===== config.mk =====
export PLATFORM = asap7
export DESIGN_NAME = regfile_scoreboard
export DESIGN_NICKNAME = d
export VERILOG_FILES = /design/src/rtl/regfile_scoreboard_pkg.sv /design/src/rtl/regfile_busy_table.sv /design/src/rtl/regfile_scoreboard.sv
export SDC_FILE = /design/constraint.sdc
export NUM_CORES = 2
export LEC_CHECK = 0
export BUFFER_PORTS_ARGS = -buffer_cell BUFx2_ASAP7_75t_R
export CORE_AREA = 2.5 2.5 47.2 47.4
export CORNER = BC
export DETAILED_ROUTE_END_ITERATION = 6
export DIE_AREA = 0 0 49.7 49.9
export GPL_TIMING_DRIVEN = 0
export SYNTH_ARGS = -nofsm -noshare
export SYNTH_HDL_FRONTEND = slang
export SYNTH_SLANG_ARGS = --single-unit
export TNS_END_PERCENT = 100

===== constraint.sdc =====
# times in ps, capacitances in fF
create_clock -name clk -period 780 [get_ports clk]
set_input_delay 156 -clock clk [delete_from_list [all_inputs] [get_ports clk]]
set_output_delay 156 -clock clk [all_outputs]
set_load 0.5 [all_outputs]

===== src/rtl/regfile_scoreboard_pkg.sv =====
// regfile_scoreboard_pkg: shared core constants for decode, issue and the register file
package regfile_scoreboard_pkg;
   localparam int DATA_WIDTH_DEF     = 32;
   localparam int REGISTERS_DEF      = 32;
   localparam int LOG2_REGISTERS_DEF = 5;
   localparam int READ_PORTS_DEF     = 2;
   localparam int READ_PORTS_MAX     = 4;
   localparam int ZERO_REG_DEF       = 1;
   localparam int BYPASS_DEF         = 1;
endpackage


===== src/rtl/regfile_busy_table.sv =====
// regfile_busy_table: per-register pending bits with reserve/write arbitration and a pending counter
// ports: clk, rst (sync, active high); rsv_en/rsv_addr set a bit; wr_en/wr_addr clear a bit;
//        busy = current pending bits; pending_cnt = number of set bits
module regfile_busy_table
   import regfile_scoreboard_pkg::*;
#(
   parameter int REGISTERS      = REGISTERS_DEF,
   parameter int LOG2_REGISTERS = LOG2_REGISTERS_DEF
)(
   input  logic                      clk,
   input  logic                      rst,
   input  logic                      rsv_en,
   input  logic [LOG2_REGISTERS-1:0] rsv_addr,
   input  logic                      wr_en,
   input  logic [LOG2_REGISTERS-1:0] wr_addr,
   output logic [REGISTERS-1:0]      busy,
   output logic [LOG2_REGISTERS:0]   pending_cnt
);
   logic [REGISTERS-1:0] busy_nx;
   logic set, clr;
   // a write to the register being reserved this cycle leaves it busy, so it never decrements
   assign set = rsv_en && !busy[rsv_addr];
   assign clr = wr_en && busy[wr_addr] && !(rsv_en && rsv_addr == wr_addr);
   always_comb begin
      busy_nx = busy;
      if (wr_en) busy_nx[wr_addr] = 1'b0;
      if (rsv_en) busy_nx[rsv_addr] = 1'b1;
   end
   always_ff @(posedge clk) begin
      if (rst) begin
         busy        <= '0;
         pending_cnt <= '0;
      end else begin
         busy        <= busy_nx;
         pending_cnt <= pending_cnt + {{LOG2_REGISTERS{1'b0}}, set} - {{LOG2_REGISTERS{1'b0}}, clr};
      end
   end
endmodule


===== src/rtl/regfile_scoreboard.sv =====
// regfile_scoreboard: multi-port register file with write bypass and a pending-write scoreboard
// ports: clk, rst (sync, active high); rd_addr/rd_data/rd_busy per read port (combinational);
//        wr_en/wr_addr/wr_data write and clear pending; rsv_en/rsv_addr mark pending;
//        rsv_busy = rsv_addr already pending; pending_cnt = pending register count
module regfile_scoreboard
   import regfile_scoreboard_pkg::*;
#(
   parameter int DATA_WIDTH     = DATA_WIDTH_DEF,
   parameter int REGISTERS      = REGISTERS_DEF,
   parameter int LOG2_REGISTERS = LOG2_REGISTERS_DEF,
   parameter int READ_PORTS     = READ_PORTS_DEF,
   parameter int ZERO_REG       = ZERO_REG_DEF,
   parameter int BYPASS         = BYPASS_DEF
)(
   input  logic                                 clk,
   input  logic                                 rst,
   input  logic [READ_PORTS*LOG2_REGISTERS-1:0] rd_addr,
   output logic [READ_PORTS*DATA_WIDTH-1:0]     rd_data,
   output logic [READ_PORTS-1:0]                rd_busy,
   input  logic                                 wr_en,
   input  logic [LOG2_REGISTERS-1:0]            wr_addr,
   input  logic [DATA_WIDTH-1:0]                wr_data,
   input  logic                                 rsv_en,
   input  logic [LOG2_REGISTERS-1:0]            rsv_addr,
   output logic                                 rsv_busy,
   output logic [LOG2_REGISTERS:0]              pending_cnt
);
   logic [DATA_WIDTH-1:0] regs [REGISTERS];
   logic [REGISTERS-1:0]  busy;
   logic wr_ok, rsv_ok;
   // accesses to the hardwired zero register are dropped before they reach any state
   assign wr_ok  = wr_en && !(ZERO_REG != 0 && wr_addr == '0);
   assign rsv_ok = rsv_en && !(ZERO_REG != 0 && rsv_addr == '0);
   always_ff @(posedge clk) begin
      if (rst) begin
         for (int i = 0; i < REGISTERS; i++) regs[i] <= '0;
      end else if (wr_ok) begin
         regs[wr_addr] <= wr_data;
      end
   end
   regfile_busy_table #(
      .REGISTERS(REGISTERS),
      .LOG2_REGISTERS(LOG2_REGISTERS)
   ) u_busy (
      .clk(clk),
      .rst(rst),
      .rsv_en(rsv_ok),
      .rsv_addr(rsv_addr),
      .wr_en(wr_ok),
      .wr_addr(wr_addr),
      .busy(busy),
      .pending_cnt(pending_cnt)
   );
   assign rsv_busy = busy[rsv_addr];
   for (genvar p = 0; p < READ_PORTS; p++) begin : g_rd
      logic [LOG2_REGISTERS-1:0] a;
      logic zero, hit;
      assign a    = rd_addr[p*LOG2_REGISTERS +: LOG2_REGISTERS];
      assign zero = ZERO_REG != 0 && a == '0;
      assign hit  = BYPASS != 0 && wr_ok && wr_addr == a;
      assign rd_data[p*DATA_WIDTH +: DATA_WIDTH] = zero ? '0 : hit ? wr_data : regs[a];
      // a forwarded write also forwards its busy clear, unless a same-cycle reservation re-arms it
      assign rd_busy[p] = !zero && !(hit && !(rsv_ok && rsv_addr == a)) && busy[a];
   end
endmodule


==> impl_metrics.env <==
export IMPL_status="completed"
export IMPL_postCtsHoldBufs=0
export IMPL_fin_skew_ps=4.14
export IMPL_cts_sinks=1029
export IMPL_gp_congestion=0.808
export IMPL_fin_crit_sh=0.846
export IMPL_dieWidth_um=49.7
export IMPL_grt_usage=0.216
export IMPL_vias_per_cell=10.9
export IMPL_path_clk_slew_ps=15
export IMPL_syn_area_per_cell_um2=0.118
export IMPL_htreeDepth=2
export IMPL_grt_first_pass_wirelength_mm=59.2
export IMPL_critPathKind="input pin to output pin"
export IMPL_core_um2=1990
export IMPL_synth_top_area_frac=0.336
export IMPL_yosysTopAreaCell="DFFHQNx1"
export IMPL_drt_iter0_markers=3494
export IMPL_fmax_mhz=1510
export IMPL_synth_cell_type_count=41
export IMPL_grt_ovfl_total=0
export IMPL_whs_ps=41.4
export IMPL_boundaryPins=129
export IMPL_finalSetupViolations=0
export IMPL_num_rows=165
export IMPL_dr_max_layer_used="M7"
export IMPL_holdPathStages=1
export IMPL_max_vdd_ir_drop_mv=2.70
export IMPL_grt_pass1_vias=66627
export IMPL_worstPathMaxFanout=10
export IMPL_num_antenna_cells=0
export IMPL_slew_headroom=0.597
export IMPL_synthSimpleGateAreaFrac=0.172
export IMPL_worstReg2RegStart="u_busy.busy[28]"
export IMPL_start_util=0.449
export IMPL_synth_xor_area_frac=0.00540
export IMPL_synth_area_leaders="DFFHQNx1, OA211x2, NAND2x1"
export IMPL_cts_tree="built"
export IMPL_cts_root_buf="BUFx16f"
export IMPL_arrival_ps=504
export IMPL_cts_buffers=57
export IMPL_rsz0062_at_grt="no"
export IMPL_nFillCells=10752
export IMPL_wl_per_cell_um=5.79
export IMPL_hold_end="u_busy.busy[6]"
export IMPL_ff2ff_path_depth=13
export IMPL_numPortBuffers=118
export IMPL_area_growth_pct=6.08
export IMPL_die_h_um=49.9
export IMPL_fin_setup_tns_ps=0
export IMPL_holdCritStartpoint="u_busy.busy[6]"
export IMPL_first_pass_iters=7
export IMPL_endpoint_kind="output pin"
export IMPL_m2_length_mm=13.3
export IMPL_synth_seq_cells=1029
export IMPL_maxCapViolations=0
export IMPL_drive_gt1_frac=0.326
export IMPL_ys_warnings_count=1
export IMPL_synth_ff_type="DFFHQNx1"
export IMPL_grt_max_degree=26
export IMPL_ys_seq_area_frac=0.336
export IMPL_slew_viol_final=0
export IMPL_synth_cells=7578
export IMPL_finalHoldViolCount=0
export IMPL_worst_setup_path_start_kind="input pin"
export IMPL_dieArea_um2=2480
export IMPL_synthAdderAreaFrac=0.000228
export IMPL_syn_num_nets=7635
export IMPL_netlist_top_cells_count="OA211x2, INVx1, DFFHQNx1"
export IMPL_power_density_nw_per_um2=5330
export IMPL_wl_m3_mm=18.8
export IMPL_insertion_delay_ps=89
export IMPL_worstMarginPinSlew_ps=129
export IMPL_fin_nets=7812
export IMPL_clockBufferDepth=3
export IMPL_worstReg2RegEnd="u_busy.pending_cnt[4]"
export IMPL_cts_repair_resized=0
export IMPL_period_needed_ps=660
export IMPL_drcViolationCount=0
export IMPL_cts_setup_buffers=0
export IMPL_route_vias_total=89377
export IMPL_synth_async_reset_ratio=0
export IMPL_hp_class="flip-flop to flip-flop"
export IMPL_p_leak_nw=634
export IMPL_wl_m4_mm=11.7
export IMPL_drtAntennaViolNets=0
export IMPL_wirelength_mm=47.6
export IMPL_synth_most_common_cell="OA211x2"
export IMPL_synthesis_area_um2=894
export IMPL_required_ps=624
export IMPL_synth_compound_area_frac=0.362
export IMPL_synth_comb_area_leader="compound AO/OA/AOI/OAI gates"
export IMPL_r2r_slack_ps=437
export IMPL_dp_hpwl_mm=35.9
cells in the final DEF, fill, tap and decap left out, types with 13 or more instances in the layout:
cell type	instances
BUFx2	981
NAND2x1	940
BUFx24	57
AO22x1	160
OA21x2	233
AND3x1	223
BUFx12	13
DFFHQNx1	1029
OR3x1	294
AO221x1	66
AO21x1	365
OA211x2	1043
XNOR2x2	19
AND4x1	13
INVx1	1042
AOI21x1	28
OAI21x1	368
NOR2x1	113
AND2x2	119
AO32x1	581
critical path: stages:
cell	delay [ps]
BUFx3	16
BUFx2	40
BUFx2	40
XOR2x2	30
OR4x1	44
BUFx2	36
BUFx2	49
OAI21x1	20
OA21x2	18
BUFx2	13
how the worst max path moves through the flow:
stage | from | endpoint | slack [ps] | cells after the start
after floorplan | rd_addr[5] | rd_data[38] | 260 | 12
after global placement | rd_addr[0] | rd_data[20] | 150 | 10
after detailed placement | rd_addr[0] | rd_data[20] | 150 | 10
after CTS | rd_addr[0] | rd_data[20] | 149 | 10
after global routing | rd_addr[0] | rd_data[18] | 132 | 10
final | rd_addr[0] | rd_data[17] | 120 | 10
stage by stage:
step	utilization	instance area [µm²]	worst slack [ps]	cells	power (mW)
floorplan	-	894	260	7578	2.74
global placement	0.460	914	150	8109	3.04
detailed placement	0.460	914	150	8109	3.04
CTS	0.476	948	149	8217	4.97
global route	0.476	948	132	8217	5.06
finish	0.476	948	120	8217	5.05
flip-flops by register name, summed over array words and instances (netlist names):
name,cells
u_busy.busy,31
u_busy.pending_cnt,6
regs,992
per-layer routing:
metal  GRT usage  up-vias
M1             -    27173
M5        0.0829      322
M2         0.421    47483
M6        0.0105        6
M4         0.199     2205
M7             0        -
M3         0.369    12188
cells by family (layout without fill, tap and decap cells):
family          count (synthesis)  after routing
simple gates                 1738           1738
fa+ha+maj                       1              1
buf+inv                      1925           2151
compound gates               2855           2855
xor+xnor                       30             30
flops                        1029           1029
where the power goes:
| group | internal [mW] | switching [mW] |
|---|---|---|
| logic | 0.357 | 0.639 |
| registers | 2.02 | 0.0183 |
| clock network | 1.20 | 0.824 |
| total | 3.57 | 1.48 |
final cells by class:
cell class	instances	area, µm²	share of cell area
well taps	413	12.0	0.0127
repair buffers	118	8.60	0.00907
multi-input cells	4624	482	0.509
clock buffers	85	30.6	0.0322
plain buffers	882	65.5	0.0691
flip-flops and latches	1029	300	0.317
clock inverters	23	3.15	0.00332
inverters	1043	45.6	0.0481
Power figures use the tool's default switching activity.
